===== src/rtl/fetch_sequencer.sv =====
// Instruction fetch sequencer for a single-issue execution stage.
// Fetches over a req/gnt + in-order rvalid port, buffers responses in a small
// in-order queue, issues one (pc, inst) per cycle and handles redirects from
// execution. A misaligned redirect target parks the block in HALT until reset.
//
//  state | meaning
//  ------+---------------------------------------------------------------
//  BOOT  | first cycle after reset, no request issued
//  RUN   | normal fetch / issue, redirects accepted
//  HALT  | misaligned redirect seen; no req/issue, outstanding rvalids absorbed
module fetch_sequencer #(
  parameter logic [31:0] RESET_PC = 32'h0000_0000,
  parameter int          DEPTH    = 2
) (
  input  logic        clk,
  input  logic        reset,
  output logic        imem_req,
  output logic [31:0] imem_addr,
  input  logic        imem_gnt,
  input  logic        imem_rvalid,
  input  logic [31:0] imem_rdata,
  input  logic        pc_v_x,
  input  logic [31:0] pc_x,
  input  logic        stall,
  output logic        inst_v_i,
  output logic [31:0] pc_i,
  output logic [31:0] inst_i,
  output logic        misalign
);

  localparam int AW = $clog2(DEPTH);
  localparam int CW = AW + 1;
  localparam logic [CW:0] L_DEPTH = (CW+1)'(DEPTH);

  typedef enum logic [1:0] {ST_BOOT, ST_RUN, ST_HALT} state_t;

  state_t          r_state;
  logic [31:0]     r_fetch_pc;
  logic [CW-1:0]   r_live;
  logic [CW-1:0]   r_drop;
  logic [CW-1:0]   r_occ;
  logic            r_misalign;

  // In-flight pc FIFO (written at grant) and issue queue (written at response)
  logic [31:0]     r_pf_pc  [DEPTH];
  logic [AW-1:0]   r_pf_head;
  logic [AW-1:0]   r_pf_tail;
  logic [31:0]     r_q_pc   [DEPTH];
  logic [31:0]     r_q_inst [DEPTH];
  logic [AW-1:0]   r_q_head;
  logic [AW-1:0]   r_q_tail;
  logic [31:0]     r_pc_hold;
  logic [31:0]     r_inst_hold;

  logic            w_redir;
  logic            w_grant;
  logic            w_keep;
  logic            w_has_drop;
  logic            w_has_occ;
  logic [CW:0]     w_occ_live;
  logic [CW:0]     w_live_drop;

  assign w_redir     = pc_v_x && (r_state == ST_RUN);
  assign w_has_drop  = (r_drop != '0);
  assign w_has_occ   = (r_occ != '0);
  assign w_occ_live  = {1'b0, r_occ}  + {1'b0, r_live};
  assign w_live_drop = {1'b0, r_live} + {1'b0, r_drop};

  assign imem_req  = (r_state == ST_RUN) && !pc_v_x &&
                     (w_occ_live < L_DEPTH) && (w_live_drop < L_DEPTH);
  assign imem_addr = r_fetch_pc;
  assign w_grant   = imem_req && imem_gnt;

  // Responses in the redirect cycle belong to the wrong path and are dropped
  assign w_keep    = imem_rvalid && !w_has_drop && !w_redir;

  assign inst_v_i  = w_has_occ && !stall && !pc_v_x && (r_state != ST_HALT);
  assign pc_i      = w_has_occ ? r_q_pc[r_q_head]   : r_pc_hold;
  assign inst_i    = w_has_occ ? r_q_inst[r_q_head] : r_inst_hold;
  assign misalign  = r_misalign;

  // FSM, fetch pc, credit counters and queue pointers
  always_ff @(posedge clk) begin
    if (reset) begin
      r_state    <= ST_BOOT;
      r_fetch_pc <= RESET_PC;
      r_live     <= '0;
      r_drop     <= '0;
      r_occ      <= '0;
      r_misalign <= 1'b0;
      r_pf_head  <= '0;
      r_pf_tail  <= '0;
      r_q_head   <= '0;
      r_q_tail   <= '0;
    end else if (w_redir) begin
      // Everything still in flight becomes wrong-path; an rvalid this cycle
      // retires one of them immediately.
      r_live    <= '0;
      r_drop    <= r_drop + r_live - CW'(imem_rvalid);
      r_occ     <= '0;
      r_pf_head <= '0;
      r_pf_tail <= '0;
      r_q_head  <= '0;
      r_q_tail  <= '0;
      if (pc_x[1:0] != 2'b00) begin
        r_state    <= ST_HALT;
        r_misalign <= 1'b1;
      end else begin
        r_fetch_pc <= pc_x;
      end
    end else begin
      if (r_state == ST_BOOT) r_state <= ST_RUN;
      if (w_grant) begin
        r_fetch_pc <= r_fetch_pc + 32'd4;
        r_pf_tail  <= r_pf_tail + AW'(1);
      end
      r_live <= r_live + CW'(w_grant) - CW'(w_keep);
      if (imem_rvalid && w_has_drop) r_drop <= r_drop - CW'(1);
      if (w_keep) begin
        r_pf_head <= r_pf_head + AW'(1);
        r_q_tail  <= r_q_tail + AW'(1);
      end
      if (inst_v_i) r_q_head <= r_q_head + AW'(1);
      r_occ <= r_occ + CW'(w_keep) - CW'(inst_v_i);
    end
  end

  // Storage arrays: contents are qualified by the counters, so no reset needed
  always_ff @(posedge clk) begin
    if (w_grant) r_pf_pc[r_pf_tail] <= r_fetch_pc;
    if (w_keep) begin
      r_q_pc[r_q_tail]   <= r_pf_pc[r_pf_head];
      r_q_inst[r_q_tail] <= imem_rdata;
    end
  end

  // Remember the last head so pc_i/inst_i hold while the queue is empty
  always_ff @(posedge clk) begin
    if (reset) begin
      r_pc_hold   <= '0;
      r_inst_hold <= '0;
    end else if (w_has_occ) begin
      r_pc_hold   <= r_q_pc[r_q_head];
      r_inst_hold <= r_q_inst[r_q_head];
    end
  end

endmodule

===== config.mk =====
export PLATFORM = ihp-sg13g2
export DESIGN_NAME = fetch_sequencer
export DESIGN_NICKNAME = d
export VERILOG_FILES = /design/src/rtl/fetch_sequencer.sv
export SDC_FILE = /design/constraint.sdc
export NUM_CORES = 1
export LEC_CHECK = 0
export ABC_AREA = 0
export BUFFER_PORTS_ARGS = -buffer_cell sg13g2_buf_1
export CELL_PAD_IN_SITES_DETAIL_PLACEMENT = 0
export CELL_PAD_IN_SITES_GLOBAL_PLACEMENT = 1
export CORE_ASPECT_RATIO = 0.7
export CORE_MARGIN = 20
export CORE_UTILIZATION = 54
export CTS_BUF_LIST = sg13g2_buf_8
export CTS_CLUSTER_DIAMETER = 100
export DETAILED_ROUTE_END_ITERATION = 6
export GPL_ROUTABILITY_DRIVEN = 0
export PLACE_DENSITY_LB_ADDON = 0.05
export SLEW_MARGIN = 20
export SYNTH_ARGS = -nofsm -noshare
export SYNTH_HDL_FRONTEND = slang
export SYNTH_SLANG_ARGS = --single-unit

===== constraint.sdc =====
create_clock -name clk -period 2.73 [get_ports clk]
set_input_delay 0.273 -clock clk [delete_from_list [all_inputs] [get_ports clk]]
set_output_delay 0.273 -clock clk [all_outputs]
set_load 0.005 [all_outputs]

==> results of run 1 <==
[per-stage QoR]
stage          hold WS [ns]  total power [mW]
2_1_floorplan        0.2626             8.017
6_report             0.1602             10.74
5_1_grt              0.1164             11.12
3_5_place_dp         0.2771             8.405
3_3_place_gp         0.2737             8.368
4_1_cts              0.1279             10.80
[Yosys cell counts, types with 17 or more instances]
master / n / area share [%]
o21ai_1: 48 / 1.7
buf_4: 20 / 1.1
mux2_1: 351 / 25
nor2b_1: 71 / 2.5
a21oi_1: 36 / 1.3
nor2_1: 37 / 1.0
dfrbpq_1: 303 / 57
nand2_1: 34 / 0.95
nand3_1: 17 / 0.59
buf_1: 46 / 1.3
and2_1: 20 / 0.70
buf_2: 26 / 0.91
[how the worst min path moves through the flow]
stage | start | to | slack, ns | cells after the start
final | pc_x[2] | imem_addr[2] | 0.16 | 3
after detailed placement | r_pf_pc[1][23] | r_pf_pc[1][23] | 0.28 | 2
after global placement | r_pf_pc[1][7] | r_pf_pc[1][7] | 0.27 | 2
after CTS | pc_x[2] | imem_addr[2] | 0.13 | 3
after global routing | pc_x[2] | imem_addr[2] | 0.12 | 3
after floorplan | r_pf_pc[1][18] | r_pf_pc[1][18] | 0.26 | 2
[critical path, stage by stage, from the launching register on]
cell	delay (ns)
dfrbpq_1	0.22
nor2_1	0.37
buf_2	0.27
buf_1	0.25
mux2_1	0.22
buf_1	0.08
[report_power, final]
part / total (mW) / internal [mW] / switching, mW
Sequential: 6.98 / 6.78 / 0.197
Combinational: 1.35 / 0.796 / 0.553
Clock: 2.41 / 1.32 / 1.09
Total: 10.7 / 8.90 / 1.83
[state kept, by name, indices dropped and copies added, names as in the netlist, named ones only]
signal       flops
r_drop           2
r_live           2
r_q_pc          64
r_q_inst        64
r_inst_hold     32
r_occ            2
r_q_tail         1
r_pf_tail        1
r_pf_head        1
imem_addr       32
r_pc_hold       32
r_pf_pc         64
misalign         1
r_state          2
r_q_head         1
[metal layers]
metal   part of all wire, %  wire length (µm)  vias to the layer above
Metal5                0.048                22                        -
Metal2                   53             24450                     4029
Metal1                    -                 -                     5000
Metal3                   46             21220                      117
Metal4                  1.2               534                        2
[kinds of logic (layout without fill, tap and decap cells)]
| kind of cell | after synthesis | after routing | synth area share, % |
|---|---|---|---|
| mux | 351 | 351 | 24.52 |
| flops | 303 | 303 | 57.16 |
| xor+xnor | 9 | 9 | 0.5030 |
| simple gates | 258 | 258 | 9.236 |
| buf+inv | 115 | 340 | 4.492 |
| other cells | 1 | 303 | 0.02795 |
| compound gates | 107 | 107 | 4.058 |
[cells in the final DEF (no fill, tap or decap), drive strengths merged, types with 7 or more instances in the layout]
| cell type | count |
|---|---|
| dfrbpq | 303 |
| nor4 | 11 |
| and3 | 7 |
| a21oi | 36 |
| nand3b | 8 |
| nand4 | 12 |
| nor3 | 13 |
| buf | 326 |
| o21ai | 48 |
| nand2 | 34 |
| nor2b | 71 |
| nand2b | 12 |
| xnor2 | 9 |
| tiehi | 303 |
| nand3 | 17 |
| and2 | 20 |
| inv | 14 |
| mux2 | 351 |
| a21o | 11 |
| nor2 | 39 |
[cell type report]
| cell class | count | area [µm²] |
|---|---|---|
| repair buffers | 277 | 2070 |
| clock buffers | 49 | 1156 |
| inverters | 13 | 70.76 |
| tie cells | 303 | 2199 |
| flip-flops and latches | 303 | 14840 |
| clock inverters | 1 | 5.443 |
| multi-input cells | 725 | 9952 |
| fillers | 2185 | 16180 |
==> summary.txt, run 1 <==
Min path
  – HP Class: in2reg

Synth
  – Cell area after synthesis: 25970 µm²
  – Syn Area/Cell: 22.70 µm²
  – Synth warnings: 1
  – Seq cells post-synth: 303
  – Seq/Total Area, Yosys: 57.16%
  – Post-synthesis cell type count: 30
  – Ys flop type: dfrbpq_1
  – Post-Synthesis Cells: 1144

CTS
  – CTS tree: done
  – CTS buffer count: 47
  – Clock slew at the register clock pins of the worst setup and hold paths: 0.04 ns
  – Number of post-CTS setup repair buffers: 0
  – Clock Latency Late Sink: 0.30 ns
  – Clock sink count: 303
  – H-tree level count: 3
  – Longest Clk Path Bufs: 3
  – Post-CTS Resized: 0
  – CTS Root Cell: buf_8
  – Hold buffer count at cts: 0

Timing
  – RSZ-0062 raised after global routing: false
  – Setup violations, final: 0
  – Layout Skew: 0.01446 ns
  – Setup WS post-layout: 0.7353 ns
  – Max-slew violation count: 0
  – Fmax: 501.3 MHz
  – Worst slew margin: 82.26%
  – Final worst path period share: 73.07%
  – Least-Margin Pin Slew: 0.4447 ns
  – Crit path time final: 1.995 ns
  – Setup TNS: 0 ns
  – Fin. Hold Viols: 0
  – Max-fanout violation count: 0

Worst setup path
  – Reg2reg end: r_pf_pc[0][19]
  – CP startpoint: r_occ[0]
  – Crit-path max FO: 8
  – Critical Path End Type: output pin
  – Type of origin of the critical path: flop
  – Crit Reg-Reg Startpoint: r_drop[1]
  – Setup Crit Path Kind: reg2out
  – R2R Setup Slk: 0.93 ns
  – Data arrival time of the critical path: 1.72 ns
  – Crit path capture: pc_i[7]
  – Worst-case reg-to-reg path depth: 6
  – Required @ worst endpoint: 2.46 ns

Floorplan
  – FP Rows: 47
  – # Taps: 0
  – Die area: 67520 µm²
  – Die W: 302.1 µm
  – Die Ht: 223.5 µm
  – Core Region: 46480 µm²
  – # IOs: 169
  – Initial core utilization: 55.88%

Placement
  – Post-DP HPWL: 36590 µm
  – Dpl ws: 0.7594 ns
  – Dpl cells: 1621
  – IO Port Bufs: 168
  – Placed Area: 29140 µm²

Cells and area
  – Synth-to-layout area growth: 16.66%
  – Layout Cell Area excl Fill: 30300 µm²
  – Antenna fix cells: 0
  – Core Util, Final: 65.19%
  – Layout cell share with drive strength beyond 1: 4.369%
  – Finished Layout Cells: 1671
  – Nets@finish: 1740

GRT
  – First-pass GRT wire length: 71820 µm
  – Layer with the highest usage: Metal2
  – Metal3 Usage GRT: 15.46%
  – Total Routing Usage GR: 9.015%
  – Antenna violations before repair: 0
  – Metal2 Use GR: 21.01%
  – Largest net degree at the start of global routing: 9
  – GR Layer Usage Metal4: 0.04977%
  – Vias in the first global route: 10186
  – Congestion Overflow GR: 0

Outcome
  – Outcome: finished clean

Drt
  – Residual DRC count: 0
  – Routed WL: 46230 µm
  – Vias per cell: 5.475
  – Routed Antenna Nets: 0
  – Pre-Repair DR Iteration Count: 5
  – DR vias: 9148
  – Starting DRT DRC Count: 365
  – Routed len/inst: 27.67 µm

Pwr
  – Pwr dens: 354.4 nW/µm²
  – Maximum VDD drop: 4.640 mV
  – Leak pwr: 1182 nW

Job
  – MaxCap Viol Count: 0
Power figures use the tool's default switching activity.
==> inputs of run 2 (changes only) <==
--- a/config.mk
+++ b/config.mk
@@ -5,13 +5,13 @@
 export SDC_FILE = /design/constraint.sdc
 export NUM_CORES = 1
 export LEC_CHECK = 0
-export ABC_AREA = 0
+export ABC_AREA = 1
 export BUFFER_PORTS_ARGS = -buffer_cell sg13g2_buf_1
 export CELL_PAD_IN_SITES_DETAIL_PLACEMENT = 0
 export CELL_PAD_IN_SITES_GLOBAL_PLACEMENT = 1
 export CORE_ASPECT_RATIO = 0.7
 export CORE_MARGIN = 20
-export CORE_UTILIZATION = 54
+export CORE_UTILIZATION = 48
 export CTS_BUF_LIST = sg13g2_buf_8
 export CTS_CLUSTER_DIAMETER = 100
 export DETAILED_ROUTE_END_ITERATION = 6
==> constraint.sdc (replaced) <==
create_clock -name clk -period 2 [get_ports clk]
set_input_delay 0.2 -clock clk [delete_from_list [all_inputs] [get_ports clk]]
set_output_delay 0.2 -clock clk [all_outputs]
set_load 0.005 [all_outputs]
==> summary.txt, run 2 <==
Outcome
  – Outcome: finished clean

Worst setup path
  – Data arrival time of the critical path: 2.14 ns
  – Type of origin of the critical path: flop
  – Worst-case reg-to-reg path depth: 16
  – Crit path capture: imem_addr[29]
  – Required @ worst endpoint: 2.17 ns
  – Critical Path End Type: flop
  – CP startpoint: imem_addr[3]
  – Reg2reg end: imem_addr[29]
  – Crit Reg-Reg Startpoint: imem_addr[3]
  – Setup Crit Path Kind: reg2reg
  – Crit-path max FO: 3
  – R2R Setup Slk: 0.03 ns

CTS
  – Longest Clk Path Bufs: 3
  – CTS buffer count: 47
  – CTS Root Cell: buf_8
  – CTS tree: done
  – Hold buffer count at cts: 0
  – H-tree level count: 3
  – Clock slew at the register clock pins of the worst setup and hold paths: 0.03 ns
  – Clock sink count: 303
  – Clock Latency Late Sink: 0.29 ns

Pwr
  – Net Switching: 2.979 mW
  – Leak pwr: 1441 nW
  – Maximum VDD drop: 15.44 mV
  – Sequential share of power: 65.1%
  – Gate power share: 13.6%
  – Pwr dens: 505.4 nW/µm²
  – P_int: 12.53 mW
  – Switching Fraction: 19.21%
  – Clock power share: 21.2%

Drt
  – Starting DRT DRC Count: 474
  – Residual DRC count: 0
  – Metal3 wire len: 24500 µm
  – Routed WL: 48140 µm
  – Routed len/inst: 22.63 µm
  – Vias per cell: 5.150
  – Pre-Repair DR Iteration Count: 4
  – WL Metal4: 196 µm
  – DR vias: 10953
  – WL Metal2: 23440 µm
  – Routed Antenna Nets: 0

Synth
  – Share of the synthesized area in the top cell type: 58.32%
  – Most frequent cell after synthesis: dfrbpq_1
  – Cell taking the most area after synthesis: dfrbpq_1
  – Post-Synthesis Cells: 1532
  – Cell area after synthesis: 25450 µm²
  – Synth warnings: 1
  – Seq/Total Area, Yosys: 58.32%
  – Post-synthesis cell type count: 28
  – Synth cell count leaders: dfrbpq_1, nand2_1, a21oi_1
  – Area contributors post-synth: dfrbpq_1, nand2_1, a21oi_1
  – Seq cells post-synth: 303
  – Syn Area/Cell: 16.62 µm²
  – Ys flop type: dfrbpq_1

Cells and area
  – Antenna fix cells: 0
  – Most frequent cells in the layout: buf_1, tiehi, nand2_1, dfrbpq_1, a21oi_1
  – Layout cell share with drive strength beyond 1: 4.466%
  – Commonest non-fill, non-tap cell in the layout: buf_1
  – Nets@finish: 2196
  – Largest registers: r_pf_pc x64, r_q_inst x64, r_q_pc x64
  – Synth-to-layout area growth: 20.53%

Timing
  – Max-slew violation count: 0
  – Final worst path period share: 98.67%
  – Max-fanout violation count: 0
  – Setup violations, final: 0
  – Setup WS post-layout: 0.02669 ns
  – RSZ-0062 raised after global routing: true
  – Setup TNS: 0 ns
  – Min Hold Slack: 0.08932 ns
  – Layout Skew: 0.008421 ns
  – Worst slew margin: 87.23%
  – Fmax: 506.8 MHz
  – Least-Margin Pin Slew: 0.3203 ns
  – Crit path time final: 1.973 ns
  – Fin. Hold Viols: 0

GRT
  – Largest net degree at the start of global routing: 9
  – Total Routing Usage GR: 8.637%
  – Vias in the first global route: 11699
  – Congestion Overflow GR: 0
  – First-pass GRT wire length: 75660 µm
  – Antenna violations before repair: 0

Floorplan
  – FP Rows: 50
  – Core Region: 51980 µm²
  – Die Ht: 232.7 µm
  – Die area: 73350 µm²
  – # Taps: 0
  – Initial core utilization: 48.97%
  – # IOs: 169
  – Die W: 315.2 µm

Job
  – MaxCap Viol Count: 0

Min path
  – Hold depth: 3
  – HP Class: in2reg

Placement
  – Post-DP HPWL: 38800 µm
  – Dpl ws: -0.06426 ns
  – IO Port Bufs: 168
==> run 2: cell count changes in the layout (fill, tap and decap cells not counted), sizes merged, moves of 29 or more <==
cell,before,now
mux2,351,64
buf,326,390
nor2,39,124
nand2,34,304
inv,14,121
nand3,17,46
o21ai,48,133
nor2b,71,5
a21oi,36,200
==> run 2: cell families after synthesis <==
kind of cell,synth area share (%)
other,0.02851
DFF,58.32
and+or+nand+nor,17.58
muxes,4.562
buffers and inverters,5.403
xor gates and xnor gates,1.026
AOI/OAI and AO/OA,13.09
==> run 2: worst min path at each step <==
| stage | start | to | slack [ns] |
|---|---|---|---|
| floorplan | r_pf_pc[0][0] | r_pf_pc[0][0] | 0.27 |
| global placement | r_pf_pc[0][10] | r_pf_pc[0][10] | 0.28 |
| detailed placement | r_pf_pc[0][25] | r_pf_pc[0][25] | 0.28 |
| CTS | imem_rdata[9] | r_q_inst[0][9] | 0.06 |
| global route | pc_x[13] | imem_addr[13] | 0.06 |
| finish | pc_x[14] | imem_addr[14] | 0.09 |
==> run 2: critical path, stage by stage (launching register included) <==
cell and delay, ns:
dfrbpq_2 0.19, nand2_2 0.07, nor3_2 0.09, nand4_1 0.17, nor3_2 0.11, nand4_1 0.17, nor3_2 0.12, nand4_1 0.11
buf_2 0.11, nor3_2 0.08, nand3_1 0.09, buf_4 0.10, nor2_2 0.07, nand2_2 0.07, o21ai_1 0.11, nand3_1 0.10
a21oi_1 0.08
==> run 2: per-stage QoR <==
stage,utilization [%],total power [mW],std cells,area (µm²)
after CTS,58.95,15.62,2124,30640
after global routing,59.02,16.20,2127,30680
after floorplan,-,11.55,1834,27650
after global placement,56.64,12.26,2070,29440
after detailed placement,56.66,12.33,2071,29450
final,59.02,15.51,2127,30680
==> run 2: power by group through the flow <==
stage	clock network [mW]	logic (mW)	registers, mW
6_report	3.29	2.11	10.1
5_1_grt	3.57	2.45	10.2
4_1_cts	3.36	2.16	10.1
3_5_place_dp	0	2.14	10.2
3_3_place_gp	0	2.10	10.2
2_1_floorplan	0	1.48	10.1
==> run 2: final cells by class <==
cell class	count	area [µm²]
multi-input cells	1010	9243
flip-flops and latches	303	14850
inverters	120	656.8
clock inverters	1	5.443
tie cells	303	2199
clock buffers	49	1156
fillers	2887	21300
repair buffers	341	2573
==> run 2: repair_timing <==
item / CTS / global route
resized for setup: 0 / 3
setup buffers: 3 / 3
setup endpoints to repair: 6 / 9
pin swaps: 2 / 7
cloned: 0 / 0
==> run 2: routing by layer <==
layer	part of all wire, %	up-vias	GRT usage (%)
Metal1	-	6133	-
Metal2	49	4758	18.42
Metal3	51	62	16.26
Metal4	0.41	0	0
Metal5	0	-	0
==> inputs of run 3 (changes only) <==
--- a/config.mk
+++ b/config.mk
@@ -17,7 +17,8 @@
 export DETAILED_ROUTE_END_ITERATION = 6
 export GPL_ROUTABILITY_DRIVEN = 0
 export PLACE_DENSITY_LB_ADDON = 0.05
-export SLEW_MARGIN = 20
+export SETUP_SLACK_MARGIN = 0.5
+export SLEW_MARGIN = 15
 export SYNTH_ARGS = -nofsm -noshare
 export SYNTH_HDL_FRONTEND = slang
 export SYNTH_SLANG_ARGS = --single-unit
==> constraint.sdc (replaced) <==
create_clock -name clk -period 2.15 [get_ports clk]
set_input_delay 0.215 -clock clk [delete_from_list [all_inputs] [get_ports clk]]
set_output_delay 0.215 -clock clk [all_outputs]
set_load 0.005 [all_outputs]
==> summary.txt, run 3 (synthesis results as in run 2) <==
Placement
  – IO Port Bufs: 168
  – Placed Area: 29400 µm²
  – Post-DP HPWL: 38230 µm

CTS
  – Clock sink count: 303
  – H-tree level count: 3
  – Hold buffer count at cts: 0
  – CTS Root Cell: buf_8
  – Clock slew at the register clock pins of the worst setup and hold paths: 0.03 ns
  – CTS tree: done
  – CTS buffer count: 47
  – Clock Latency Late Sink: 0.29 ns
  – Longest Clk Path Bufs: 3

Floorplan
  – # IOs: 169
  – Initial core utilization: 48.97%
  – # Taps: 0
  – Die Ht: 232.7 µm
  – Die W: 315.2 µm
  – Die area: 73350 µm²
  – FP Rows: 50
  – Core Region: 51980 µm²

Timing
  – Crit path time final: 1.931 ns
  – Setup TNS: 0 ns
  – Final worst path period share: 89.83%
  – Max-slew violation count: 0
  – Max-fanout violation count: 0
  – RSZ-0062 raised after global routing: true
  – Worst slew margin: 89.02%
  – Layout Skew: 0.01110 ns
  – Least-Margin Pin Slew: 0.2753 ns
  – Fin. Hold Viols: 0
  – Setup violations, final: 0
  – Fmax: 517.8 MHz

Worst setup path
  – Most numerous cell on the critical path: nor3_2
  – CP max stage delay: 0.20 ns
  – Crit-path max FO: 3
  – Critical Path End Type: flop
  – Crit-path leading delay family: simple AND/OR/NAND/NOR gates
  – Setup Crit Path Kind: reg2reg
  – Data arrival time of the critical path: 2.10 ns
  – Type of origin of the critical path: flop
  – Critical path depth: 16
  – Required @ worst endpoint: 2.31 ns
  – Cells along the critical path: inv_4 -> nor3_2 -> nand4_1 -> nor3_2 -> nand4_1 -> nor3_2 -> nand4_1 -> buf_2 -> nor3_2 -> nand3_1 -> buf_4 -> nor2_2 -> nand2_2 -> o21ai_1 -> nand3_1 -> a21oi_1
  – Slowest CP cell: dfrbpq_2
  – Worst-case reg-to-reg path depth: 16
  – Worst path bufs/invs: 3

Drt
  – Starting DRT DRC Count: 438
  – DR vias: 11056
  – Vias per cell: 5.138
  – Routed Antenna Nets: 0
  – Routed len/inst: 22.38 µm
  – Residual DRC count: 0
  – Routed WL: 48160 µm
  – Pre-Repair DR Iteration Count: 4

Cells and area
  – Layout cell share with drive strength beyond 1: 6.552%
  – Largest registers: r_pf_pc x64, r_q_inst x64, r_q_pc x64
  – Synth-to-layout area growth: 21.98%
  – Antenna fix cells: 0
  – Commonest non-fill, non-tap cell in the layout: buf_1
  – Nets@finish: 2221
  – Layout Cell Area excl Fill: 31050 µm²
  – Most frequent cells in the layout: buf_1, tiehi, dfrbpq_1

GRT
  – Antenna violations before repair: 0
  – Congestion Overflow GR: 0
  – Total Routing Usage GR: 8.556%
  – Largest net degree at the start of global routing: 9
  – First-pass GRT wire length: 75500 µm
  – Vias in the first global route: 12015

Job
  – MaxCap Viol Count: 0

Pwr
  – Pwr dens: 467.2 nW/µm²
  – Final Power: 14.51 mW
  – Maximum VDD drop: 10.19 mV
  – Leak pwr: 1431 nW

Min path
  – Hold depth: 3
  – HP Class: in2reg

Outcome
  – Outcome: finished clean
## run 3: cell count changes in the layout (fill, tap and decap cells not counted), moves of 2 or more
cell and change:
buf_2 +16, buf_4 +9, inv_1 -5, nand2_1 -5, nand2_2 +5, inv_4 +4
dfrbpq_1 -3, dfrbpq_2 +3, nor2_1 -3, nor2_2 +3, nor2b_1 -2, nor2b_2 +2
## run 3: tightest hold or removal path: stages
cell     delay (ns)
buf_1          0.05
inv_1          0.04
a21oi_1        0.05
## run 3: report_power, final
group          total (mW)  switching, mW  internal (mW)
combinational        2.03           1.10          0.937
clock                3.07           1.39           1.68
sequential           9.40          0.318           9.08
total                14.5           2.80           11.7
## run 3: layer usage
| layer | vias up | wire, µm | track usage [%] |
|---|---|---|---|
| Metal1 | 6168 | - | - |
| Metal2 | 4831 | 23510 | 18.10 |
| Metal3 | 55 | 24480 | 16.22 |
| Metal4 | 2 | 173 | 0 |
| Metal5 | - | 3 | 0 |
## run 3: area by class of cell
type / instances / area [µm²]
Multi-Input combinational cell: 1010 / 9290
Clock inverter: 1 / 5.443
Tie cell: 303 / 2199
Sequential cell: 303 / 14850
Inverter: 120 / 680.4
Clock buffer: 49 / 1156
Timing Repair Buffer: 366 / 2865
Fill cell: 2848 / 20930
## run 3: worst paths after layout
check | slack (ns) | start | end
worst max-delay path | 0.22 | imem_addr[4] | imem_addr[29]
worst min-delay path | 0.10 | imem_rdata[3] | r_q_inst[0][3]
worst max register to register | 0.22 | imem_addr[4] | imem_addr[29]
worst min register to register | 0.29 | r_pf_pc[0][14] | r_pf_pc[0][14]
## run 3: stage by stage
| stage | instances | setup slack (ns) | util [%] | hold slack, ns |
|---|---|---|---|---|
| 3_5_place_dp | 2071 | -0.03657 | 56.55 | 0.2806 |
| 3_3_place_gp | 2071 | 0.03052 | 56.55 | 0.2770 |
| 5_1_grt | 2152 | 0.01494 | 59.73 | 0.06227 |
| 6_report | 2152 | 0.2186 | 59.73 | 0.1042 |
| 2_1_floorplan | 1834 | 0.1221 | - | 0.2676 |
| 4_1_cts | 2136 | 0.1359 | 59.13 | 0.06613 |
## run 3: timing repair
action / 4_1_cts / 5_1_grt
gates cloned: 0 / 0
gates resized for setup: 21 / 58
endpoints found under the setup margin: 135 / 219
setup buffers: 15 / 16
pin swaps: 11 / 14
